**config.mk**
```make
export PLATFORM = asap7
export DESIGN_NAME = mac_operand_sequencer
export DESIGN_NICKNAME = d
export VERILOG_FILES = /design/src/rtl/mac_operand_sequencer.sv
export SDC_FILE = /design/constraint.sdc
export NUM_CORES = 1
export LEC_CHECK = 0
export BUFFER_PORTS_ARGS = -buffer_cell BUFx2_ASAP7_75t_R
export CORE_MARGIN = 1.2
export CORE_UTILIZATION = 51
export CORNER = TC
export CTS_CLUSTER_SIZE = 20
export DETAILED_ROUTE_END_ITERATION = 16
export MAX_ROUTING_LAYER = M5
export PLACE_DENSITY = 0.79
export REMOVE_ABC_BUFFERS = 1
export SKIP_CTS_REPAIR_TIMING = 1
export SLEW_MARGIN = 10
export SYNTH_ARGS = -nofsm -noshare
export SYNTH_HDL_FRONTEND = slang
export SYNTH_SLANG_ARGS = --single-unit
```
**constraint.sdc**
```tcl
# times in ps, capacitances in fF
create_clock -name clk -period 660 [get_ports clk]
set_input_delay 66 -clock clk [delete_from_list [all_inputs] [get_ports clk]]
set_output_delay 66 -clock clk [all_outputs]
set_load 2 [all_outputs]
```
**src/rtl/mac_operand_sequencer.sv**
```systemverilog
// Sequences A x B through a single 4-bit MAC and streams C row-major.
// Optional cycle counter port enabled by defining MAC_SEQ_PERF_CNT_EN.
module mac_operand_sequencer #(
    parameter int N  = 3,
    parameter int AW = 4
) (
    input  logic          clk,
    input  logic          clear,
    input  logic          start,
    input  logic          a_wr_en,
    input  logic [AW-1:0] a_wr_addr,
    input  logic [3:0]    a_wr_data,
    input  logic          b_wr_en,
    input  logic [AW-1:0] b_wr_addr,
    input  logic [3:0]    b_wr_data,
    output logic [3:0]    mac_w,
    output logic [3:0]    mac_x,
    output logic          mac_load,
    output logic          mac_clear,
    input  logic [9:0]    mac_o,
    output logic          res_valid,
    input  logic          res_ready,
    output logic [9:0]    res_data,
    output logic [1:0]    res_row,
    output logic [1:0]    res_col,
    output logic          busy,
`ifdef MAC_SEQ_PERF_CNT_EN
    output logic [15:0]   cycle_cnt,
`endif
    output logic          done
);

    typedef enum logic [2:0] {
        S_IDLE,
        S_CLR,
        S_ACC,
        S_CAP,
        S_OUT
    } state_t;

    localparam logic [1:0]  LAST = 2'(N - 1);
    localparam logic [AW:0] NN   = (AW + 1)'(N * N);

    state_t     state, state_n;
    logic [1:0] i, j, k;
    logic [1:0] i_n, j_n, k_n;
    logic       acc_n;
    logic       last_elem;
    logic [3:0] w_n, x_n;

    logic [3:0] a_mem [N*N];
    logic [3:0] b_mem [N*N];

    function automatic logic [AW-1:0] idx(input logic [1:0] r,
                                          input logic [1:0] c);
        return AW'(r) * AW'(N) + AW'(c);
    endfunction

    assign last_elem = (i == LAST) && (j == LAST);
    assign busy      = (state != S_IDLE);

    // Next state and i/j/k counter updates
    always_comb begin
        state_n = state;
        i_n     = i;
        j_n     = j;
        k_n     = k;
        unique case (state)
            S_IDLE: begin
                if (start) begin
                    state_n = S_CLR;
                    i_n     = '0;
                    j_n     = '0;
                    k_n     = '0;
                end
            end
            S_CLR: begin
                state_n = S_ACC;
                k_n     = '0;
            end
            S_ACC: begin
                if (k == LAST) state_n = S_CAP;
                else           k_n     = k + 2'd1;
            end
            S_CAP: state_n = S_OUT;
            S_OUT: begin
                if (res_ready) begin
                    if (last_elem) begin
                        state_n = S_IDLE;
                    end else begin
                        state_n = S_CLR;
                        if (j == LAST) begin
                            j_n = '0;
                            i_n = i + 2'd1;
                        end else begin
                            j_n = j + 2'd1;
                        end
                    end
                end
            end
            default: state_n = S_IDLE;
        endcase
    end

    // Operands for the next cycle; zero whenever the MAC is not loading
    always_comb begin
        acc_n = (state_n == S_ACC);
        w_n   = '0;
        x_n   = '0;
        if (acc_n) begin
            w_n = a_mem[idx(i_n, k_n)];
            x_n = b_mem[idx(k_n, j_n)];
        end
    end

    // State, counters and registered MAC/result outputs
    always_ff @(posedge clk) begin
        if (clear) begin
            state     <= S_IDLE;
            i         <= '0;
            j         <= '0;
            k         <= '0;
            mac_w     <= '0;
            mac_x     <= '0;
            mac_load  <= 1'b0;
            mac_clear <= 1'b0;
            res_valid <= 1'b0;
            res_data  <= '0;
            res_row   <= '0;
            res_col   <= '0;
            done      <= 1'b0;
        end else begin
            state     <= state_n;
            i         <= i_n;
            j         <= j_n;
            k         <= k_n;
            mac_w     <= w_n;
            mac_x     <= x_n;
            mac_load  <= acc_n;
            mac_clear <= (state_n == S_CLR);
            res_valid <= (state_n == S_OUT);
            done      <= (state == S_OUT) && res_ready && last_elem;
            if (state == S_CAP) begin
                res_data <= mac_o;
                res_row  <= i;
                res_col  <= j;
            end
        end
    end

    // Matrix storage: writable only while idle and in range
    always_ff @(posedge clk) begin
        if (clear) begin
            for (int n = 0; n < N * N; n++) begin
                a_mem[n] <= '0;
                b_mem[n] <= '0;
            end
        end else if (state == S_IDLE) begin
            if (a_wr_en && ({1'b0, a_wr_addr} < NN))
                a_mem[a_wr_addr] <= a_wr_data;
            if (b_wr_en && ({1'b0, b_wr_addr} < NN))
                b_mem[b_wr_addr] <= b_wr_data;
        end
    end

`ifdef MAC_SEQ_PERF_CNT_EN
    // Busy-cycle counter, restarted on each accepted start, saturating
    always_ff @(posedge clk) begin
        if (clear) begin
            cycle_cnt <= '0;
        end else if (state == S_IDLE) begin
            if (start) cycle_cnt <= '0;
        end else if (cycle_cnt != 16'hFFFF) begin
            cycle_cnt <= cycle_cnt + 16'd1;
        end
    end
`endif

endmodule

```
-- Yosys cells after proc, flatten, opt, wreduce, memory -nomap -nowiden
Memories as Yosys holds them, arrays and structs flattened. A register that Yosys moved wholly into a read port is not among the register bits.
Cells that the tools add are included.
- input bits: 32
- bits in read-only memories: 0
- bits in latches: 0
- word-level logic and storage cells: 77
- register bits: 27
- RAM bits: 72
- output and inout port bits: 27
- memories: 2
- divide/modulo/power cells: 0
- magnitude comparators: 2
- shifts and indexed selects: 0
- $add $sub $neg: 5
- multiply operators: 2
- reduce and logical (&&, ||, !) cells: 10
- mux-type cells: 34
- equal/unequal tests: 10
- bitwise operators: 1
- memory list (memory ; depth ; bits a word ; read ports ; clocked after memory_dff ; wr ports ; line ; text):
    a_mem ; 9 ; 4 ; 1 ; 1 ; 9 ; 51 ; logic [3:0] a_mem [N*N];
    b_mem ; 9 ; 4 ; 1 ; 1 ; 9 ; 52 ; logic [3:0] b_mem [N*N];
- operators with widths (operator ; count):
    two-way mux 2 bit ; 10
    two-way mux 4 bit ; 4
    case mux 3 bit (5 select lines) ; 1
    two-way mux 1 bit ; 13
    == test 3 x 2 -> 1 bit (second input constant) ; 3
    two-way mux 3 bit ; 3
    adder 4 x 2 -> 4 bit ; 2
    less-than comparator 4 bit (second input constant) ; 2
    multiplier 2 x 2 -> 4 bit (second input constant) ; 2
    case mux 2 bit (2 select lines) ; 2
    OR reduction 4 bit ; 2
    adder 2 x 1 -> 2 bit (second input constant) ; 3
    == test 2 bit (second input constant) ; 3
    == test 3 x 1 -> 1 bit (second input constant) ; 2
    == test 3 bit (second input constant) ; 2
    case mux 2 bit (3 select lines) ; 1
    logical AND 1 bit ; 5
    zero test 3 bit ; 1
    nonzero test 3 bit ; 1
    OR reduction 2 bit ; 1
    inverter 1 bit ; 1

-- Longest topological paths before layout
Gate-level depths: netlist of the first run.
- depth after elaboration: 8
- depth in mapped cells: 11
- mapped depth without buffers: 9

-- Least setup slack after synthesis of the first run
No wires, ideal clock.
- kind: reg2reg
- start: register res_valid (netlist name)
- end: register mac_x[2], read port of b_mem
- stages on the path, launching flop included: 9
- clock period less this slack: 357.9 ps
- path buffers: 1
- path slack: 302.1 ps
- setup time: 20.4 ps
- arrival: 337.5 ps
- data required time: 639.6 ps
- cells stage by stage: DFFHQNx1 -> BUFx6f -> AND3x4 -> AO221x1 -> AND2x4 -> AOI211x1 -> NOR2x2 -> AO211x2 -> AO32x1
- RTL lines (element ; line ; text):
    end: declaration ; 17 ; output logic [3:0] mac_x,

==> results of run 1 <==
## cell usage in the layout (no fill, tap or decap), types with 4 or more instances in the layout
cell type,Yosys,layout
NAND2x1,27,27
AND2x2,18,18
OAI21x1,74,74
OA211x2,22,22
OR5x1,4,4
OR3x1,44,44
AOI21x1,14,14
NOR2x1,7,7
INVx1,76,76
AO221x1,8,8
AND3x1,25,25
OR4x1,5,5
AO32x1,5,5
DFFHQNx1,106,106
OA21x2,87,87
AO211x2,12,12
OA221x2,6,6
BUFx4,0,9
AO21x1,28,28
BUFx2,39,59
AND4x1,12,12
## cells in the mapped netlist, types with 7 or more instances
cell      instances  area share [%]
NOR2x1            7            0.71
OR3x1            44             4.5
DFFHQNx1        106              36
INVx1            76             3.9
BUFx2            39             3.3
NAND2x1          27             2.7
AOI21x1          14             1.9
AO221x1           8             1.4
AND4x1           12             1.4
OA21x2           87              10
OA211x2          22             3.0
AO21x1           28             2.8
AND2x2           18             1.8
OAI21x1          74              10
AO211x2          12             3.3
BUFx3             8            0.81
AND3x1           25             2.5
## kinds of logic after synthesis
family                 count (synthesis)
AO/OA/AOI/OAI                        271
AND/OR/NAND/NOR                      154
buffers and inverters                131
flip-flops                           106
XOR/XNOR                               1
## final cells by class
class / count / area (µm²)
Multi-Input combinational cell: 426 / 47.3
Inverter: 78 / 3.46
Timing Repair Buffer: 59 / 4.33
Tap cell: 94 / 2.74
Sequential cell: 106 / 30.9
Clock buffer: 14 / 2.14
Fill cell: 818 / 72.4
Clock inverter: 2 / 0.452
## power by group
| part | leakage (nW) | total, mW | switching (mW) | internal [mW] |
|---|---|---|---|---|
| clock network | 3.25 | 0.131 | 0.0648 | 0.0664 |
| registers | 23.3 | 0.201 | 0.00480 | 0.197 |
| logic | 64.5 | 0.0684 | 0.0368 | 0.0315 |
## final timing paths
kind                      end  depth (start not counted)  slack [ps]   startpoint
setup / recovery     mac_x[2]                          8         202    res_valid
hold reg to reg   a_mem[0][3]                          2          65  a_mem[0][3]
setup reg to reg     mac_x[2]                          8         202    res_valid
hold / removal    res_data[7]                          2          24     mac_o[7]
## state kept, by name, indices dropped and copies added (netlist names), 2 cells and up
register,count
state,2
res_col,2
mac_w,4
b_mem,36
res_data,10
res_row,2
k,2
j,2
a_mem,36
i,2
mac_x,4
## metal layers
metal | GRT usage [%] | up-vias
M1 | - | 2382
M2 | 20.6 | 3228
M3 | 17.3 | 301
M4 | 1.52 | 47
M5 | 2.41 | 0
M6 | - | 0
M7 | - | -
## per-stage QoR
step / std cells / setup slack [ps] / util, % / total power, mW / hold WS (ps)
5_1_grt: 779 / 193 / 55.8 / 0.411 / 19.0
3_3_place_gp: 763 / 224 / 54.2 / 0.277 / 66.3
6_report: 779 / 202 / 55.8 / 0.401 / 24.4
3_5_place_dp: 763 / 214 / 54.2 / 0.278 / 66.9
4_1_cts: 779 / 211 / 55.8 / 0.401 / 22.9
2_1_floorplan: 610 / 245 / - / 0.260 / 60.7
==> out/qor.txt, run 1 <==
Die ar. = 237 µm²
Adder-Cell Fraction of Synth Area = 0%
Global Route Usage Sum = 11.2%
Crit path kind = register to register
TritonCTS clock tree = done
Final min period = 458 ps
Yosys cell types = 42
CTS Buf Count = 9
Status = finished, final reports clean
Post-Route WL = 1.62 mm
1st-pass router iterations = 3
Via count = 5958
Worst skew pair latency = 68 ps
GRT overflow = 0
M4 WL = 123 µm
Pwr Density = 4390 nW/µm²
CTS root buf = BUFx4
Placeable core area = 164 µm²
Worst-path clk slew = 33 ps
Post-synthesis compound-gate area fraction = 38.0%
CP cell instances = INVx3 > OA21x2 > OAI22x1 > OR3x1 > NAND2x2 > OA221x2 > AO211x2 > AO32x1
Post-route cell area = 91.4 µm²
1st-iter DRT viols = 104
Post-DP HPWL = 1.24 mm
Simple-gate portion of the synthesized area = 16.8%
Largest net degree at the start of global routing = 60
Slowest Stage Delay on Critical Path = 108 ps
Worst path arrival time = 524 ps
Num ports = 59
Top sig layer = M5
CTS H-tree depth = 3
Synth Register Bits = 106
Post-synthesis sequential area ratio = 35.9%
Ys Warns = 5
Die X = 15.4 µm
Async set-reset flop share out of synthesis = 0%
Worst Path Required = 726 ps
Final ANT Viol Nets = 0
Delay-heaviest family, CP = compound AO/OA/AOI/OAI gates
FMAX = 2180 MHz
Clk_skew = 5.52 ps
Syn Area/Cell = 0.130 µm²
Worst Setup Start Kind = register
DRC violations left = 0
Worst path bufs/invs = 1
Final hold vios = 0
Final setup fails = 0
CP Capture Type = register
Relative slew slack = 24.7%
Slew @ Worst Pin = 241 ps
Main combinational cell family by area after synthesis = compound AO/OA/AOI/OAI gates
Gpl congestion = 0.647
XOR/XNOR Fraction of Synth Area = 0.186%
Synthesized netlist cell count = 663
Max-Cap Viols = 0
Via density = 7.65
Cell row count = 47
P&R area growth vs syn = 6.17%
Predominant post-synthesis flop cell = DFFHQNx1
I/O Buffers = 58
Die Ht = 15.4 µm
Routed WL per cell = 2.08 µm
Area after DPL = 88.8 µm²
Initial Utilization = 52.5%
Final #Nets = 712
Final period utilization = 69.4%
CP Max Fanout = 19
Share of cells above drive strength 1 = 34.3%
Leak = 91.0 nW
RSZ-0062 raised after global routing = no
DRT M2 WL = 655 µm
HP Class = input pin to register
Antenna cell count = 0
Worst-path cell with the longest stage delay = DFFHQNx1
Synth Cell Area = 86.1 µm²
Number of global-route vias before repair = 5506
Final TNS setup = 0 ps
First-pass GRT wire length = 2.64 mm
Clock Path Buffers = 2
Maximum vdd ir drop = 1.85 mV
Final Max Slew Viols = 0
M3 Wirelength = 800 µm
CTS Sinks = 106
(Power assumes the default switching activity.)
==> inputs of run 2 (changes only) <==
--- a/config.mk
+++ b/config.mk
@@ -5,6 +5,7 @@
 export SDC_FILE = /design/constraint.sdc
 export NUM_CORES = 1
 export LEC_CHECK = 0
+export ABC_AREA = 1
 export BUFFER_PORTS_ARGS = -buffer_cell BUFx2_ASAP7_75t_R
 export CORE_MARGIN = 1.2
 export CORE_UTILIZATION = 51
@@ -12,7 +13,7 @@
 export CTS_CLUSTER_SIZE = 20
 export DETAILED_ROUTE_END_ITERATION = 16
 export MAX_ROUTING_LAYER = M5
-export PLACE_DENSITY = 0.79
+export PLACE_DENSITY = 0.81
 export REMOVE_ABC_BUFFERS = 1
 export SKIP_CTS_REPAIR_TIMING = 1
 export SLEW_MARGIN = 10
==> constraint.sdc (replaced) <==
# times in ps, capacitances in fF
create_clock -name clk -period 367 [get_ports clk]
set_input_delay 36.7 -clock clk [delete_from_list [all_inputs] [get_ports clk]]
set_output_delay 36.7 -clock clk [all_outputs]
set_load 2 [all_outputs]
==> out/qor.txt, run 2 <==
Most frequent cells in the layout = INVx1 (120), DFFHQNx1 (105), OAI21x1 (73)
RSZ-0062 raised after global routing = yes
Predominant post-synthesis flop cell = DFFHQNx1
Post-synthesis sequential area ratio = 36.4%
Global Route Usage Sum = 12.0%
Worst-path clk slew = 36 ps
Die Ht = 15.3 µm
Crit path kind = register to register
1st-iter DRT viols = 96
Leak = 99.6 nW
Share of cells above drive strength 1 = 25.7%
Post-layout util = 61.8%
Cell row count = 47
Post-synth top area cell = DFFHQNx1
Power Total = 0.687 mW
I/O Buffers = 58
Pwr Density = 6810 nW/µm²
Final TNS setup = -63.5 ps
Via density = 6.99
Initial Utilization = 52.0%
Synthesized netlist cell count = 689
R2R cell count = 14
Worst skew pair latency = 71 ps
CTS H-tree depth = 3
Gpl congestion = 0.663
Slew @ Worst Pin = 131 ps
Multi-input logic area = 45.8 µm²
Syn Area/Cell = 0.123 µm²
Status = complete, but fails checks
Final min period = 380 ps
HP Class = input pin to register
Antenna cell count = 0
Top-area cell type share of the netlist area = 36.4%
Maximum vdd ir drop = 2.50 mV
Setup ws final = -13.2 ps
CP Max Fanout = 14
Worst-path cell with the longest stage delay = DFFHQNx2
Commonest cells post-synth = INVx1 (120), DFFHQNx1 (106), OAI21x1 (73)
CTS Sinks = 106
Crit-path most repeated cell = OAI21x1
Final period utilization = 104%
Place WS = -18.7 ps
Relative slew slack = 59.2%
Final hold vios = 0
DRC violations left = 0
Clk_skew = 6.60 ps
Clock Path Buffers = 2
Crit path depth = 14
Leading registers by flop count = a_mem x36, b_mem x36, res_data x10
Synth Register Bits = 106
Via count = 6402
Final #Nets = 849
FF/Latch Area = 30.9 µm²
Post-DP HPWL = 1.36 mm
First-pass GRT wire length = 2.82 mm
CTS Buf Count = 9
Num ports = 59
Worst path bufs/invs = 4
CP cell instances = BUFx4f > NAND3x2 > BUFx6f > OAI21x1 > NOR2x1 > NOR2x1 > NAND2x1 > INVx1 > OAI21x1 > BUFx6f > NAND3x1 > AOI21x1 > OAI21x1 > AOI21x1
Worst path arrival time = 436 ps
GRT overflow = 0
Largest net degree at the start of global routing = 24
Final ANT Viol Nets = 0
Number of global-route vias before repair = 6020
Top-count cell post-synth = INVx1
Post-Route WL = 1.73 mm
Max-Cap Viols = 0
Failing checks = setup timing
Worst Setup Start Kind = register
Yosys cell types = 32
Routed WL per cell = 1.89 µm
Final Max Slew Viols = 0
Hold Path Depth = 3
Final setup fails = 8
Die X = 15.3 µm
1st-pass router iterations = 4
Placeable core area = 163 µm²
Worst Path Required = 423 ps
Commonest non-fill, non-tap cell in the layout = INVx1
FILL cells = 789
Delay-heaviest family, CP = simple AND/OR/NAND/NOR gates
CP Capture Type = register
Async set-reset flop share out of synthesis = 0%
Synth Cell Area = 84.8 µm²
Slowest Stage Delay on Critical Path = 80 ps
FMAX = 2630 MHz
Ys Warns = 5
P&R area growth vs syn = 18.9%
TritonCTS clock tree = done
CTS root buf = BUFx4
Die ar. = 234 µm²
Synth area leaders = DFFHQNx1 (36%), OAI21x1 (10%), AOI21x1 (9.3%)
## run 2: cell types whose count changed after synthesis, moves of 42 or more
cell,change
AOI21x1,+54
NOR2x1,+54
OR3x1,-42
AO32x1,+47
INVx1,+44
OA21x2,-84
## run 2: per-stage QoR
stage | cells | hold slack [ps] | cell area [µm²]
2_1_floorplan | 660 | 34.1 | 82.3
3_3_place_gp | 887 | 62.5 | 96.7
3_5_place_dp | 887 | 63.4 | 96.7
4_1_cts | 903 | -4.65 | 99.6
5_1_grt | 916 | 8.76 | 101
6_report | 916 | 13.3 | 101
## run 2: cell type report
cell class	instances	share of cell area (%)
tap	94	2.72
sequential	106	30.7
timing repair buffer	145	12.7
clock buffer	10	1.34
clock inverter	6	1.52
inverter	127	5.67
multi-input combinational	428	45.4
## run 2: path summary, 6_finish.rpt
| check | from | to | slack [ps] |
|---|---|---|---|
| worst max-delay path | state[0] | mac_x[3] | -13 |
| worst min-delay path | a_wr_addr[3] | a_mem[8][3] | 13 |
| worst max register to register | state[0] | mac_x[3] | -13 |
| worst min register to register | a_mem[5][2] | a_mem[5][2] | 63 |
## run 2: power by group
group,switching (mW),internal (mW)
clock,0.133,0.0849
combinational,0.0712,0.0473
sequential,0.00302,0.347
## run 2: cells by family after synthesis
group / synth area share [%]
buffers and inverters: 9.73
AOI/OAI and AO/OA: 32.2
xor gates and xnor gates: 0.567
and+or+nand+nor: 21.0
DFF: 36.4
## run 2: metal layers
layer / wire length [µm] / share of wire [%] / GRT usage [%] / vias up
M7: 0 / 0 / - / -
M6: 0 / 0 / - / 0
M5: 36 / 2.1 / 1.97 / 0
M4: 173 / 10 / 2.39 / 37
M3: 905 / 52 / 19.6 / 378
M2: 617 / 36 / 20.6 / 3389
M1: - / - / - / 2598
## run 2: worst reg2reg max path, stage delays in order (launching register included)
cell	delay, ps
DFFHQNx2	80
BUFx4f	38
NAND3x2	24
BUFx6f	21
OAI21x1	12
NOR2x1	20
NOR2x1	24
NAND2x1	28
INVx1	17
OAI21x1	17
BUFx6f	31
NAND3x1	15
AOI21x1	16
OAI21x1	13
AOI21x1	13
==> inputs of run 3 (changes only) <==
==> constraint.sdc (replaced) <==
# times in ps, capacitances in fF
create_clock -name clk -period 367 [get_ports clk]
set_input_delay 55.05 -clock clk [delete_from_list [all_inputs] [get_ports clk]]
set_output_delay 55.05 -clock clk [all_outputs]
set_load 2 [all_outputs]
==> out/qor.txt, run 3 (same netlist as run 2, synthesis figures left out) <==
FMAX = 2620 MHz
Worst Path Required = 423 ps
Setup ws final = -14.0 ps
FILL cells = 799
Die Ht = 15.3 µm
Combinational group share of total power = 17.1%
1st-iter DRT viols = 116
I/O Buffers = 58
Final period utilization = 104%
HP Class = input pin to register
Clock Path Buffers = 2
Via density = 7.03
Final Max Slew Viols = 0
Status = complete, but fails checks
CTS Buf Count = 9
Pwr Density = 6840 nW/µm²
Maximum vdd ir drop = 2.50 mV
Num ports = 59
Final #Nets = 841
Reg power frac = 51.1%
Final setup fails = 8
1st-pass router iterations = 4
Cell row count = 47
Die X = 15.3 µm
Psw = 0.207 mW
DRC violations left = 0
TritonCTS clock tree = done
Worst-path clk slew = 36 ps
Placeable core area = 163 µm²
Final hold vios = 0
Leading registers by flop count = a_mem x36, b_mem x36, res_data x10
CTS root buf = BUFx4
Cell Count, Final, Fillers Out = 908
Number of global-route vias before repair = 6020
M4 WL = 159 µm
First-pass GRT wire length = 2.82 mm
Final hold slack = 15.2 ps
Leak = 99.0 nW
Relative slew slack = 58.9%
Clock power frac = 31.8%
Die ar. = 234 µm²
Final min period = 381 ps
Gpl congestion = 0.663
Commonest non-fill, non-tap cell in the layout = INVx1
Post-Route WL = 1.73 mm
CP Max Fanout = 14
Post-layout util = 61.5%
Clk_skew = 6.71 ps
Failing checks = setup timing
P&R area growth vs syn = 18.2%
Share of cells above drive strength 1 = 24.9%
GRT overflow = 0
Worst path arrival time = 437 ps
Largest net degree at the start of global routing = 24
Routed WL per cell = 1.90 µm
Via count = 6383
Global Route Usage Sum = 12.0%
Antenna cell count = 0
Slew @ Worst Pin = 132 ps
Crit path kind = register to register
DRT M2 WL = 627 µm
CTS H-tree depth = 3
Post-DP HPWL = 1.36 mm
RSZ-0062 raised after global routing = yes
M3 Wirelength = 897 µm
Initial Utilization = 52.0%
Most frequent cells in the layout = INVx1 (120), DFFHQNx1 (105), OAI21x1 (73)
CTS Sinks = 106
Place WS = -18.7 ps
Final ANT Viol Nets = 0
Worst skew pair latency = 71 ps
Switching Fraction = 30.2%
CP Capture Type = register
Worst Setup Start Kind = register
P_int = 0.479 mW
Placed cells = 887
Max-Cap Viols = 0
-- run 3: power groups by stage --
stage | sequential, mW | combinational (mW) | clock (mW)
floorplan | 0.368 | 0.0702 | 0
global placement | 0.366 | 0.112 | 0
detailed placement | 0.366 | 0.114 | 0
CTS | 0.351 | 0.115 | 0.219
global route | 0.351 | 0.122 | 0.230
finish | 0.350 | 0.117 | 0.218
-- run 3: layout make-up --
type | count | area, µm² | share of cell area, %
clock inverters | 6 | 1.53 | 1.53
repair buffers | 137 | 12.2 | 12.2
flip-flops and latches | 106 | 30.9 | 30.8
inverters | 127 | 5.72 | 5.70
well taps | 94 | 2.74 | 2.73
clock buffers | 10 | 1.36 | 1.35
multi-input cells | 428 | 45.8 | 45.7
-- run 3: final timing paths --
path                                    from          end  slack, ps  depth (start not counted)
worst max-delay path                state[0]     mac_x[3]        -14                         14
worst min-delay path            a_wr_data[2]  a_mem[8][2]         15                          2
worst max register to register      state[0]     mac_x[3]        -14                         14
worst min register to register   a_mem[5][2]  a_mem[5][2]         63                          2
-- run 3: worst max-delay path: stages, from the launching register on --
cell      delay [ps]
DFFHQNx2          80
BUFx4f            37
NAND3x2           23
BUFx6f            21
OAI21x1           12
NOR2x1            20
NOR2x1            24
NAND2x1           27
INVx1             17
OAI21x1           17
BUFx6f            30
NAND3x1           13
AOI21x1           16
OAI21x1           13
AOI21x1           13
-- run 3: metal layers --
metal	GRT usage, %	vias to the layer above	part of all wire [%]
M6	-	0	0
M2	20.6	3381	36
M5	1.97	0	2.4
M4	2.39	46	9.2
M7	-	-	0
M1	-	2582	-
M3	19.6	374	52
-- run 3: per-stage QoR --
| stage | setup TNS (ps) | power [mW] | instance area, µm² |
|---|---|---|---|
| finish | -66.3 | 0.686 | 100 |
| global route | -181 | 0.702 | 100 |
| CTS | -135 | 0.685 | 99.6 |
| detailed placement | -121 | 0.480 | 96.7 |
| global placement | -80.3 | 0.478 | 96.7 |
| floorplan | -1160 | 0.438 | 82.3 |
